`config.mk`:
```
export PLATFORM = asap7
export DESIGN_NAME = wb_arbiter
export DESIGN_NICKNAME = d
export VERILOG_FILES = /design/src/rtl/wb_arbiter.sv
export SDC_FILE = /design/constraint.sdc
export NUM_CORES = 1
export LEC_CHECK = 0
export ABC_CLOCK_PERIOD_IN_PS = 230
export BUFFER_PORTS_ARGS = -buffer_cell BUFx2_ASAP7_75t_R
export CORE_MARGIN = 1.5
export CORE_UTILIZATION = 56
export CORNER = BC
export DETAILED_ROUTE_END_ITERATION = 8
export GPL_TIMING_DRIVEN = 0
export HOLD_SLACK_MARGIN = 5.0
export PLACE_DENSITY = 0.83
export SLEW_MARGIN = 0
export SYNTH_ARGS = -nofsm -noshare
export SYNTH_HDL_FRONTEND = slang
export SYNTH_SLANG_ARGS = --single-unit
```
`constraint.sdc`:
```
# times in ps, capacitances in fF
create_clock -name clk -period 230 [get_ports clk]
set_input_delay 11.5 -clock clk [delete_from_list [all_inputs] [get_ports clk]]
set_output_delay 11.5 -clock clk [all_outputs]
set_load 0.5 [all_outputs]
```
`src/rtl/wb_arbiter.sv`:
```
// wb_arbiter: register-file write-port arbiter.
// Merges in-order pipeline writebacks with buffered long-latency (mul/div)
// results. The pipeline normally has priority. A buffered result that waits
// STARVE_LIMIT cycles forces its way in by stalling the pipeline for one cycle.
module wb_arbiter #(
  parameter int DEPTH        = 2,
  parameter int STARVE_LIMIT = 4
) (
  input  logic                     clk,
  input  logic                     rst,
  input  logic                     pipe_valid,
  input  logic [4:0]               pipe_rd,
  input  logic [31:0]              pipe_data,
  output logic                     pipe_stall,
  input  logic                     mdu_valid,
  output logic                     mdu_ready,
  input  logic [4:0]               mdu_rd,
  input  logic [31:0]              mdu_data,
  output logic                     rf_we,
  output logic [4:0]               rf_rd_addr,
  output logic [31:0]              rf_wdata,
  output logic [31:0]              pending_mask,
  output logic [$clog2(DEPTH):0]   buf_count
);

  localparam int AW = $clog2(DEPTH);
  localparam int CW = AW + 1;
  localparam logic [CW-1:0] DEPTH_C = CW'(DEPTH);
  localparam logic [3:0]    SLIM    = 4'(STARVE_LIMIT);

  // Buffer storage; a valid bit per slot drives pending_mask directly
  logic [4:0]       ent_rd   [DEPTH];
  logic [31:0]      ent_data [DEPTH];
  logic [DEPTH-1:0] ent_vld;
  logic [AW-1:0]    rd_ptr, wr_ptr;
  logic [3:0]       starve_cnt;

  logic buf_empty, pipe_req, starved, enq;
  logic grant_buf, grant_pipe;
  logic [4:0]  head_rd;
  logic [31:0] head_data;

  assign buf_empty = (buf_count == '0);
  // A write to x0 is architecturally a no-op, so it never competes for the port
  assign pipe_req  = pipe_valid && (pipe_rd != 5'd0);
  assign starved   = (starve_cnt == SLIM) && !buf_empty;
  // Ready looks only at state and reset, never at the offered request
  assign mdu_ready = (buf_count < DEPTH_C) && !rst;
  assign enq       = mdu_valid && mdu_ready && (mdu_rd != 5'd0);
  assign head_rd   = ent_rd[rd_ptr];
  assign head_data = ent_data[rd_ptr];
  assign pipe_stall = pipe_req && grant_buf;

  // Grant selection: starved head first, then pipeline, then any buffered head.
  // Decisions use registered occupancy, so an entry accepted this edge cannot
  // be granted until the following one.
  always_comb begin
    grant_buf  = 1'b0;
    grant_pipe = 1'b0;
    if (starved)         grant_buf  = 1'b1;
    else if (pipe_req)   grant_pipe = 1'b1;
    else if (!buf_empty) grant_buf  = 1'b1;
  end

  // OR together the destination of every live entry; duplicates keep the bit
  // set until the last one retires
  always_comb begin
    pending_mask = '0;
    for (int i = 0; i < DEPTH; i++)
      if (ent_vld[i]) pending_mask[ent_rd[i]] = 1'b1;
  end

  // Entry payload capture; contents are only meaningful while the slot is valid
  always_ff @(posedge clk) begin
    if (enq) begin
      ent_rd[wr_ptr]   <= mdu_rd;
      ent_data[wr_ptr] <= mdu_data;
    end
  end

  // FIFO control: pointers wrap naturally because DEPTH is a power of two.
  // Enqueue and dequeue never hit the same slot (that needs empty or full).
  always_ff @(posedge clk or posedge rst) begin
    if (rst) begin
      rd_ptr    <= '0;
      wr_ptr    <= '0;
      ent_vld   <= '0;
      buf_count <= '0;
    end else begin
      if (grant_buf) begin
        ent_vld[rd_ptr] <= 1'b0;
        rd_ptr          <= rd_ptr + 1'b1;
      end
      if (enq) begin
        ent_vld[wr_ptr] <= 1'b1;
        wr_ptr          <= wr_ptr + 1'b1;
      end
      case ({enq, grant_buf})
        2'b10:   buf_count <= buf_count + 1'b1;
        2'b01:   buf_count <= buf_count - 1'b1;
        default: buf_count <= buf_count;
      endcase
    end
  end

  // Starvation counter: counts cycles the head is passed over, saturating
  always_ff @(posedge clk or posedge rst) begin
    if (rst)                        starve_cnt <= '0;
    else if (buf_empty || grant_buf) starve_cnt <= '0;
    else if (starve_cnt != SLIM)    starve_cnt <= starve_cnt + 1'b1;
  end

  // Registered write port; address/data hold when nothing is granted
  always_ff @(posedge clk or posedge rst) begin
    if (rst) begin
      rf_we      <= 1'b0;
      rf_rd_addr <= '0;
      rf_wdata   <= '0;
    end else begin
      rf_we <= grant_buf || grant_pipe;
      if (grant_buf) begin
        rf_rd_addr <= head_rd;
        rf_wdata   <= head_data;
      end else if (grant_pipe) begin
        rf_rd_addr <= pipe_rd;
        rf_wdata   <= pipe_data;
      end
    end
  end

endmodule

```
-- After elaboration in Yosys (flattened, before gate mapping)
Memory sizes are Yosys's and may differ from the RTL's.
Index checks and enable logic that the tools add are counted.
W data, S select, Z words.
- memories kept: 2
- word-level logic and storage cells: 78
- output and inout bits: 74
- register bits after elaboration: 48
- memory bits (read-only): 0
- latch bits: 0
- RAM bits: 74
- memories (memory ; depth ; width ; rd ports ; clocked after memory_dff ; write ports ; line ; source):
    ent_data ; 2 ; 32 ; 1 ; 0 ; 1 ; 33 ; logic [31:0] ent_data [DEPTH];
    ent_rd ; 2 ; 5 ; 3 ; 0 ; 1 ; 32 ; logic [4:0] ent_rd [DEPTH];
- shift-type cells: 0
- equal/unequal tests: 4
- multipliers: 0
- add/subtract/negate cells: 5
- divide/modulo/power cells: 0
- bitwise logic cells: 4
- mux-type cells: 26
- order comparisons: 9
- reductions and logical operators: 20
- operators with widths (kind ; number):
    $mux W32 ; 4
    $or A32 B32 Y32 ; 1
    $lt A5 B6 Y1 const B ; 2
    $mux W1 ; 11
    $demux W1 S5 ; 2
    $ge A5 B1 Y1 const B ; 2
    $logic_and A1 B1 Y1 ; 10
    $mux W5 ; 2
    $reduce_bool A5 Y1 ; 2
    $mux W4 ; 2
    $reduce_bool A2 Y1 ; 3
    $add A4 B1 Y4 const B ; 1
    $eq A4 B3 Y1 const B ; 1
    $lt A1 B2 Y1 const B ; 2
    $mux W2 ; 2
    $ne A4 B3 Y1 const B ; 1
    $pmux W2 S2 ; 1
    $add A1 B1 Y1 const B ; 2
    $add A2 B1 Y2 const B ; 1
    $and A2 B2 Y2 ; 1
    $demux W1 S1 ; 2
    $eq A2 B1 Y1 const B ; 1
    $eq A2 B2 Y1 const B ; 1
    $ge A1 B1 Y1 const B ; 2
    other kinds (7) ; 9

-- Depth between registers and ports, before layout
Gate-level depths: netlist of run 1.
- word-level depth: 9
- gate-level depth with buffers: 7
- gate-level depth less buffers: 5

-- Worst setup path after synthesis of run 1
OpenSTA, ideal clock, no wires.
- path type: input port to flip-flop
- start point: in rst
- end point: mem ent_data[0][0]
- slack: 25.2 ps
- data arrival time: 189.6 ps
- stages on the path: 6
- path buffers: 2
- data required time: 214.8 ps
- cells stage by stage: INVx2 > AND4x2 > AND2x2 > BUFx6f > BUFx2 > AO21x1
- word-level cells in the longest chain between the ends: 6
- ends and longest elaborated chain (element ; line ; source):
    start: declaration ; 10 ; input logic rst,
    $logic_not A1 Y1 (no source line) ; n/a ;
    $logic_and A1 B1 Y1 ; 48 ; assign mdu_ready = (buf_count < DEPTH_C) && !rst;
    $logic_and A1 B1 Y1 (2 in series) ; 49 ; assign enq = mdu_valid && mdu_ready && (mdu_rd != 5'd0);
    $mux W1 ; 75 ; if (enq) begin
    $mux W1 (not written as such) ; 77 ; ent_data[wr_ptr] <= mdu_data;
    end: declaration ; 33 ;
No other way between the ends.

-- Final worst setup path of run 1
- start point: reg buf_count[1]
- end point: out pipe_stall
- word-level cells in the longest chain between the ends: 5
- ends and longest elaborated chain (element ; line ; source):
    start: declaration ; 23 ; output logic [$clog2(DEPTH):0] buf_count
    start signal: assignment ; 99 ; 2'b10: buf_count <= buf_count + 1'b1;
    start signal: assignment ; 100 ; 2'b01: buf_count <= buf_count - 1'b1;
    start signal: assignment ; 101 ; default: buf_count <= buf_count;
    $logic_not A2 Y1 * ; 43 ; assign buf_empty = (buf_count == '0);
    $mux W1 or $logic_not A1 Y1 (tied branches) ; n/a ;
    $mux W1 or $logic_and A1 B1 Y1 (tied branches) ; 61, 46 ;
    $mux W1 * ; 60 ; if (starved) grant_buf = 1'b1;
    $logic_and A1 B1 Y1 * ; 52 ; assign pipe_stall = pipe_req && grant_buf;
    end: declaration ; 14 ; output logic pipe_stall,
Every way passes the cells marked *; elsewhere a longest branch is shown, timed or not.

==> metrics, run 1 <==
WP data required=219 ps; antenna viol nets, final=0; CTS tree=done; DRC viols=0; worst slew pin tran=158 ps; n_diodes=0; RSZ-0062 raised after global routing=false; Post-synth ARST share=39.3%; most common cell in the netlist=NOR2x1; arrival time worst endpoint=210 ps; total gr overflow=0; global-route wire length before repair=4020 microns; Main synth FF type=DFFHQNx1; Post-DP HPWL=1600 microns; vias in the first global route=7937; area grow syn2layout=49.2%; M4 usage=3.64%; Ports=152; M3 Usage GRT=27.4%; final hold vios=0; Lkg Pwr=78.0 nW; DR iter-0 viols=226; Yosys warning count=1; final non-filler cell total=1315; main area contributors after synthesis=DFFHQNx1 (24%), DFFASRHQNx1 (20%), NOR2x1 (11%); DR pass1 iterations=4; cells after synthesis=687; Highest Clock Rate=4520 MHz; Synth top cells by count=NOR2x1 (112), INVx1 (88), AO21x1 (78), DFFHQNx1 (74), AND3x1 (58); Die Y=15.6 microns; Worst IR Drop VDD=11.5 mV; Worst path top cell family by delay=flip-flops; Nets=1288; Reg-to-Reg Start=buf_count[1]$_DFFE_PP0P_; GR M2 Demand/Resource=26.7%; root buf cell=BUFx4; drt wl/cell=2.17 microns; fill count=573; layout cell share with drive strength beyond 1=50.1%; cell count of the worst reg-to-reg path=6; drt via density=6.87; crit path cell chain=NAND2x2, OAI21x1, BUFx6f, NOR2x1, BUFx2; Max stage delay on crit path=54 ps; Mapped Avg Cell Area=0.130 sq um; Setup WS pre-CTS=-23.4 ps; CTS clock-pin slew for the worst setup and hold paths=12 ps; core box area=156 sq um; die area=244 sq um; WHS=7.87 ps; Final Setup Violations=0; CP endpoint kind=primary output; largest net degree at the start of global routing=51; std cell rows=46; placer congestion estimate=0.547; R2R Setup Slk=22 ps; cell taking the most area after synthesis=DFFHQNx1; TritonCTS Buffers=17; Starting Density=57.1%; Slew Limit Fails=0; total number of vias=9038; Syn Std Cell Area=89.3 sq um; Final Skew=5.66 ps; share of the yosys chip area belonging to registers=44.6%; GRT busiest layer=M3; final WL=2850 microns; Tmin final=221 ps; crit-path max FO=10; Setup CP Type=flip-flop to primary output; Yosys cell types=28; IO buf count=151; Die X=15.6 microns; CP bufs+invs=2; clk buf depth=2; #FFs+latches synth=122; final setup margin=8.87 ps; critical path's slowest cell=DFFASRHQNx1; CP startpoint=buf_count[1]$_DFFE_PP0P_; register area=39.8 sq um; Clk Latency, worst-skew pair=63 ps; period utilization=96.1%; Max-Cap Viols=0; Placed Cells=977; multi-input logic area=41.2 sq um; status=finished, final reports clean; H-tree depth=4; Power Dens Cells=39700 nW/um^2; Crit Reg-Reg Endpoint=ent_data[0][12]$_DFFE_PP_; Slew headroom=50.8%; GRT Total Usage=12.7%; hold crit path type=input port to async pin; Startpoint Class=flip-flop; CTS sink cnt=122; Synth top area share=24.2%
[layout by cell type, fill, tap and decap left out, drive strengths merged]
cell and count:
BUF 529, NOR2 112, INV 96, AO21 78
DFFHQN 74, AND3 58, OR3 49, DFFASRHQN 48
TIEHI 48, NAND2 39, OA211 36, AO22 20
OAI22 13, AND2 4, OA21 4, XNOR2 4
AND4 3, OR5 2, OAI21 2, OR2 2
XOR2 2
[how the worst max path moves through the flow]
stage | slack, ps | depth (start not counted) | to
after floorplan | 25 | 6 | ent_data[0][0]$_DFFE_PP_
after global placement | -20 | 7 | ent_data[0][17]$_DFFE_PP_
after detailed placement | -23 | 7 | ent_data[0][17]$_DFFE_PP_
after CTS | 3 | 5 | pipe_stall
after global routing | 0.2 | 6 | pipe_stall
final | 9 | 5 | pipe_stall
[worst min-delay path, stage by stage]
cell,delay [ps]
BUFx2,10
BUFx2,12
BUFx2,12
BUFx2,13
INVx2,7
BUFx2,22
[stage by stage]
step                util (%)  setup TNS (ps)  instance area [sq um]  power [mW]
finish                  85.2               0                    133        5.28
floorplan                  -               0                   91.3        3.45
CTS                     80.4               0                    126        5.08
global route            85.2               0                    133        5.41
detailed placement      67.2           -1309                    105        3.90
global placement        67.2           -1091                    105        3.85
[power by group]
| group | switching (mW) | internal, mW | total (mW) |
|---|---|---|---|
| clock | 0.361 | 0.630 | 0.991 |
| combinational | 1.14 | 1.32 | 2.46 |
| sequential | 0.342 | 1.49 | 1.83 |
[layer usage]
metal,part of all wire (%),vias to the layer above,wire [microns]
M7,0,-,0
M6,0,0,0
M5,5.2,0,148
M4,14,160,390
M3,52,893,1470
M2,29,4711,841
M1,-,3274,-
[flip-flops by register name (all words and copies together) (netlist names)]
signal / flops
rf_rd_addr: 5
ent_vld: 2
wr_ptr: 1
rf_we: 1
ent_data: 64
ent_rd: 10
buf_count: 2
rd_ptr: 1
starve_cnt: 4
rf_wdata: 32
[kinds of logic (layout without fill, tap and decap cells)]
family | count (synthesis) | count (layout) | share of synthesized area, %
other cells | 1 | 48 | 0.0490
xor+xnor | 6 | 6 | 1.08
simple gates | 269 | 269 | 26.9
compound gates | 153 | 153 | 18.1
flops | 122 | 122 | 44.6
buf+inv | 136 | 625 | 9.33
[cell type report]
cell class	instances	share of cell area (%)
buffer	47	3.36
clock buffer	25	3.79
clock inverter	7	0.449
inverter	89	2.96
multi-input combinational	428	30.9
sequential	122	29.9
tap	92	2.01
tie	48	1.58
timing repair buffer	457	25.1
[what timing repair did]
item | 4_1_cts | 5_1_grt
endpoints found under the setup margin | 1 | 4
setup buffers | 2 | 2
endpoints found under the hold margin | 166 | 79
resized for setup | 1 | 5
hold buffers | 203 | 99
No activity file was read; power rests on OpenSTA's default activity.
==> inputs of run 2 (changes only) <==
--- a/config.mk
+++ b/config.mk
@@ -7,6 +7,7 @@
 export LEC_CHECK = 0
 export ABC_CLOCK_PERIOD_IN_PS = 230
 export BUFFER_PORTS_ARGS = -buffer_cell BUFx2_ASAP7_75t_R
+export CORE_ASPECT_RATIO = 1.4
 export CORE_MARGIN = 1.5
 export CORE_UTILIZATION = 56
 export CORNER = BC
==> run 2 against run 1 <==
Via count decreased by 2.4%. Sequential power about the same. Global-route usage decreased by 0.20 points. Worst hold slack worse by 0.39 ps.
==> metrics, run 2 (synthesis gave the netlist of run 1 again) <==
root buf cell=BUFx4; Post-DP HPWL=1620 microns (+1.2%); final WL=2820 microns (-1.0%); CP endpoint kind=primary output; Clk Latency, worst-skew pair=62 ps (-2 ps); std cell rows=54 (+17%); placer congestion estimate=0.551 (+0.69%); DRC viols=0 (unchanged); Worst IR Drop VDD=17.2 mV (+50%); DR iter-0 viols=202 (-11%); Max stage delay on crit path=43 ps (-12 ps); Lkg Pwr=77.5 nW (-0.63%); drt wl/cell=2.12 microns (-2.1%); antenna viol nets, final=0 (unchanged); biggest regs=ent_data x64, rf_wdata x32, ent_rd x10; CP bufs+invs=3 (+1); period utilization=98.4% (+2.3 points); CTS tree=done; final hold vios=0 (unchanged); Slew Limit Fails=0 (unchanged); crit-path max FO=10 (unchanged); Tmin final=226 ps (+5.24 ps); core box area=155 sq um (-0.75%); worst slew pin tran=141 ps (-16.6 ps); hold crit path type=input port to flip-flop; Nets=1287 (-0.078%); largest net degree at the start of global routing=51 (unchanged); WP data required=219 ps (about the same); Slew headroom=56.0% (+5.2 points); WHS=7.48 ps (-0.387 ps); drt via density=6.63 (-3.5%); Startpoint Class=flip-flop; H-tree depth=4 (unchanged); critical path's slowest cell=DFFASRHQNx1; Largest Register=ent_data; fill count=550 (-4.0%); hold path start=pipe_valid; area grow syn2layout=49.2% (about the same); total number of vias=8819 (-2.4%); clk buf depth=2 (unchanged); Reg-to-Reg Start=buf_count[1]$_DFFE_PP0P_; Ports=152 (unchanged); arrival time worst endpoint=215 ps (+5 ps); Die X=13.7 microns (-13%); most frequent cells in the layout=BUFx2 (482), NOR2x1 (112), INVx1 (89), AO21x1 (78), DFFHQNx1 (74); total gr overflow=0 (unchanged); Highest Clock Rate=4420 MHz (-2.3%); crit path cell chain=INVx1, AND4x1, OAI21x1, BUFx6f, NOR2x1, BUFx2; CP startpoint=starve_cnt[2]$_DFF_PP0_; TritonCTS Buffers=17 (unchanged); die area=245 sq um (+0.44%); vias in the first global route=7955 (+0.23%); Final Setup Violations=0 (unchanged); CTS clock-pin slew for the worst setup and hold paths=11 ps (about the same); GRT Total Usage=12.5% (-0.20 points); Starting Density=57.5% (+0.43 points); final non-filler cell total=1330 (+1.1%); Die Y=17.9 microns (+15%); Largest register FFs=64 (unchanged); Final Skew=3.75 ps (-1.91 ps); Setup CP Type=flip-flop to primary output; IO buf count=151 (unchanged); n_diodes=0 (unchanged); Max-Cap Viols=0 (unchanged); status=finished, final reports clean; DR pass1 iterations=4 (unchanged); TNS Setup=0 ps (unchanged); CTS sink cnt=122 (unchanged); layout cell share with drive strength beyond 1=49.8% (-0.29 points); Power Dens Cells=39300 nW/um^2 (-0.89%); commonest non-fill, non-tap cell in the layout=BUFx2; global-route wire length before repair=3950 microns (-1.7%); Worst path top cell family by delay=buffers and inverters; Placed Cells=993 (+1.6%)
==> run 2: changes by cell type in the layout (fill, tap and decap cells not counted), sizes merged <==
cell,before,now
BUF,529,530
INV,96,94
==> run 2: metal layers <==
layer / share of wire, % / routed length, microns / track usage [%]
M3: 55 / 1560 / 29.2
M4: 11 / 316 / 3.10
M6: 0 / 0 / 0
M7: 0 / 0 / 0
M5: 5.6 / 157 / 4.16
M2: 28 / 792 / 23.8
==> run 2: through the flow <==
stage | util (%) | instance area [sq um] | worst slack, ps | power [mW]
2_1_floorplan | - | 91.3 | 25.2 | 3.45
3_3_place_gp | 68.0 | 105 | -16.2 | 3.85
3_5_place_dp | 68.0 | 105 | -19.2 | 3.89
4_1_cts | 81.2 | 126 | 1.22 | 5.02
5_1_grt | 85.9 | 133 | -1.06 | 5.35
6_report | 85.9 | 133 | 3.62 | 5.24
==> run 2: path summary, 6_finish.rpt <==
kind / endpoint / cells after the start / slack [ps]
setup / recovery: pipe_stall / 6 / 4
hold reg to reg: ent_data[1][16]$_DFFE_PP_ / 2 / 51
setup reg to reg: ent_data[0][7]$_DFFE_PP_ / 7 / 17
max in group asynchronous: rf_wdata[0]$_DFFE_PP0P_ / 6 / 146
min in group asynchronous: rf_wdata[27]$_DFFE_PP0P_ / 5 / 14
hold / removal: starve_cnt[1]$_DFF_PP0_ / 5 / 7
==> run 2: layout make-up <==
class	instances	area [sq um]	share of cell area, %
tie	48	2.10	1.58
clock inverter	5	0.350	0.263
buffer	47	4.48	3.36
timing repair buffer	456	33.3	25.0
sequential	122	39.8	29.9
tap	108	3.15	2.36
multi-input combinational	428	41.2	30.9
clock buffer	27	4.96	3.72
inverter	89	3.91	2.93
==> run 2: worst min-delay path, cell delays in order <==
cell     delay (ps)
BUFx2            11
BUFx2            15
NAND2x2          12
NOR2x1           17
AND3x1           15
==> run 2: power breakdown <==
part / total [mW] / switching (mW) / internal, mW
Sequential: 1.83 / 0.342 / 1.49
Clock: 0.936 / 0.342 / 0.594
Combinational: 2.47 / 1.15 / 1.32
==> run 2: what timing repair did <==
action / CTS / global route
setup buffers: 2 / 2
hold buffers: 206 / 95
pin swaps: 0 / 1
resized for setup: 1 / 3
endpoints found under the hold margin: 166 / 85
setup endpoints to repair: 1 / 3
==> inputs of run 3 (changes only) <==
--- a/config.mk
+++ b/config.mk
@@ -14,7 +14,7 @@
 export DETAILED_ROUTE_END_ITERATION = 8
 export GPL_TIMING_DRIVEN = 0
 export HOLD_SLACK_MARGIN = 5.0
-export PLACE_DENSITY = 0.83
+export PLACE_DENSITY_LB_ADDON = 0.1
 export SLEW_MARGIN = 0
 export SYNTH_ARGS = -nofsm -noshare
 export SYNTH_HDL_FRONTEND = slang
==> run 3 against run 2 <==
Utilization is 0.41 points lower. Clock skew is 2.0 ps higher. Total power fell by 2.4%. Non-clock buffer count is 1 lower. Setup slack gained 6.1 ps. Die area is the same. Wire length decreased by 5.3%. Cell count about the same. Fmax is 2.8% higher. Clock-buffer cell count decreased by 8. Sequential cell count is the same.
==> metrics, run 3 (synthesis gave the netlist of run 1 again) <==
CTS tree=done; Max-Cap Viols=0 (unchanged); Slew headroom=55.6% (-0.36 points); final WL=2670 microns (-5.3%); multi-input logic area=41.2 sq um (about the same); Nets=1286 (-0.078%); CTS sink cnt=122 (unchanged); Startpoint Class=flip-flop; status=finished, final reports clean; GR M2 Demand/Resource=22.6% (-1.3 points); final core occ=85.5% (-0.41 points); DRC viols=0 (unchanged); TritonCTS Buffers=17 (unchanged); Highest Clock Rate=4540 MHz (+2.8%); placer congestion estimate=0.560 (+1.7%); Reg-to-Reg Start=buf_count[1]$_DFFE_PP0P_; Tmin final=220 ps (-6.07 ps); GRT Total Usage=12.1% (-0.44 points); Setup CP Type=flip-flop to primary output; fill count=616 (+12%); core box area=155 sq um (unchanged); cell count of the worst reg-to-reg path=6 (-1); largest net degree at the start of global routing=51 (unchanged); crit-path max FO=6 (-4); most frequent cells in the layout=BUFx2 (478), NOR2x1 (112), INVx1 (87), AO21x1 (78), DFFHQNx1 (74); CP endpoint kind=primary output; Final Skew=5.75 ps (+2.00 ps); period utilization=95.8% (-2.6 points); DR pass1 iterations=4 (unchanged); Largest Register=ent_data; total number of vias=8585 (-2.7%); placed cell area=105 sq um (unchanged); register area=39.8 sq um (unchanged); root buf cell=BUFx4; Starting Density=57.5% (unchanged); TNS Setup=0 ps (unchanged); std cell rows=54 (unchanged); hold crit path type=input port to async pin; Post-DP HPWL=1610 microns (-0.83%); IO buf count=151 (unchanged); Max stage delay on crit path=49 ps (+6 ps); commonest non-fill, non-tap cell in the layout=BUFx2; Lkg Pwr=76.9 nW (-0.82%); biggest regs=ent_data x64, rf_wdata x32, ent_rd x10; Crit Reg-Reg Endpoint=ent_data[0][17]$_DFFE_PP_; final hold vios=0 (unchanged); antenna viol nets, final=0 (unchanged); WP data required=219 ps (about the same); critical path's slowest cell=DFFASRHQNx1; Die Y=17.9 microns (unchanged); area grow syn2layout=48.5%; clk buf depth=2 (unchanged); total gr overflow=0 (unchanged); Clk Latency, worst-skew pair=63 ps (about the same); n_diodes=0 (unchanged); crit path cell chain=INVx1, AND3x1, INVx1, OAI22x1, BUFx2; drt via density=6.46 (-2.6%); drt wl/cell=2.01 microns (-5.2%); vias in the first global route=7963 (+0.10%); GRT busiest layer=M3; M4 usage=3.52% (+0.43 points); CTS clock-pin slew for the worst setup and hold paths=12 ps (about the same); Ports=152 (unchanged); arrival time worst endpoint=209 ps (-6 ps); R2R Setup Slk=17 ps (about the same); Most common cell on crit path=INVx1; Worst IR Drop VDD=16.8 mV (-2.1%); die area=245 sq um (unchanged); RSZ-0062 raised after global routing=false; Die X=13.7 microns (unchanged); worst slew pin tran=142 ps (+1.17 ps); global-route wire length before repair=3850 microns (-2.5%); Final Setup Violations=0 (unchanged); post-route cell area=133 sq um (-0.48%); H-tree depth=4 (unchanged); Power Dens Cells=38500 nW/um^2 (-2.0%); DR iter-0 viols=136 (-33%); layout cell share with drive strength beyond 1=49.9% (about the same); Slew Limit Fails=0 (unchanged); Largest register FFs=64 (unchanged); M3 Usage GRT=28.2% (-0.92 points)
[run 3: cell types whose count changed in the layout (fill, tap and decap cells not counted), sizes merged]
cell	previous run	this run
INV	94	102
BUF	530	521
[run 3: power by group]
group / switching, mW / internal, mW
Clock: 0.385 / 0.463
Combinational: 1.12 / 1.32
Sequential: 0.333 / 1.49
[run 3: area by class of cell]
cell class,instances,share of cell area (%)
multi-input combinational,428,31.1
tie,48,1.58
sequential,122,30.0
clock inverter,13,0.902
timing repair buffer,455,25.1
buffer,47,3.35
clock buffer,19,2.68
inverter,89,2.96
tap,108,2.38
[run 3: critical path: cells and delay by family, from the launching register on]
family                 cells  cell delay, ps
DFF                        1              49
and+or+nand+nor            1              32
AOI/OAI and AO/OA          1              12
buffers and inverters      3              56
[run 3: worst max path at each step]
stage	start	to	slack (ps)
floorplan	rst	ent_data[0][0]$_DFFE_PP_	25
global placement	rst	ent_data[0][14]$_DFFE_PP_	-19
detailed placement	rst	ent_data[0][13]$_DFFE_PP_	-21
CTS	starve_cnt[1]$_DFF_PP0_	pipe_stall	1
global route	ent_vld[0]$_DFF_PP0_	pending_mask[28]	0.4
finish	ent_vld[0]$_DFF_PP0_	pending_mask[28]	10
[run 3: per-stage QoR]
step	hold slack [ps]	instances	power (mW)	setup WS (ps)
after global routing	4.57	1329	5.24	0.408
after global placement	28.1	993	3.86	-18.9
after detailed placement	28.3	993	3.89	-21.1
after floorplan	15.1	734	3.45	25.2
final	3.96	1329	5.11	9.69
after CTS	-23.9	1235	4.95	1.28
[run 3: what timing repair did]
item	4_1_cts	5_1_grt
pin swaps	0	1
setup buffers	2	3
setup endpoints to repair	1	4
hold buffers	208	91
gates cloned	0	0
gates resized for setup	2	1
hold endpoints to repair	166	84
[run 3: routing by layer]
layer	vias up	wire [microns]	share of wire [%]
M6	0	0	0
M7	-	0	0
M2	4518	816	31
M1	3270	-	-
M4	118	267	10
M5	2	110	4.1
M3	677	1480	55
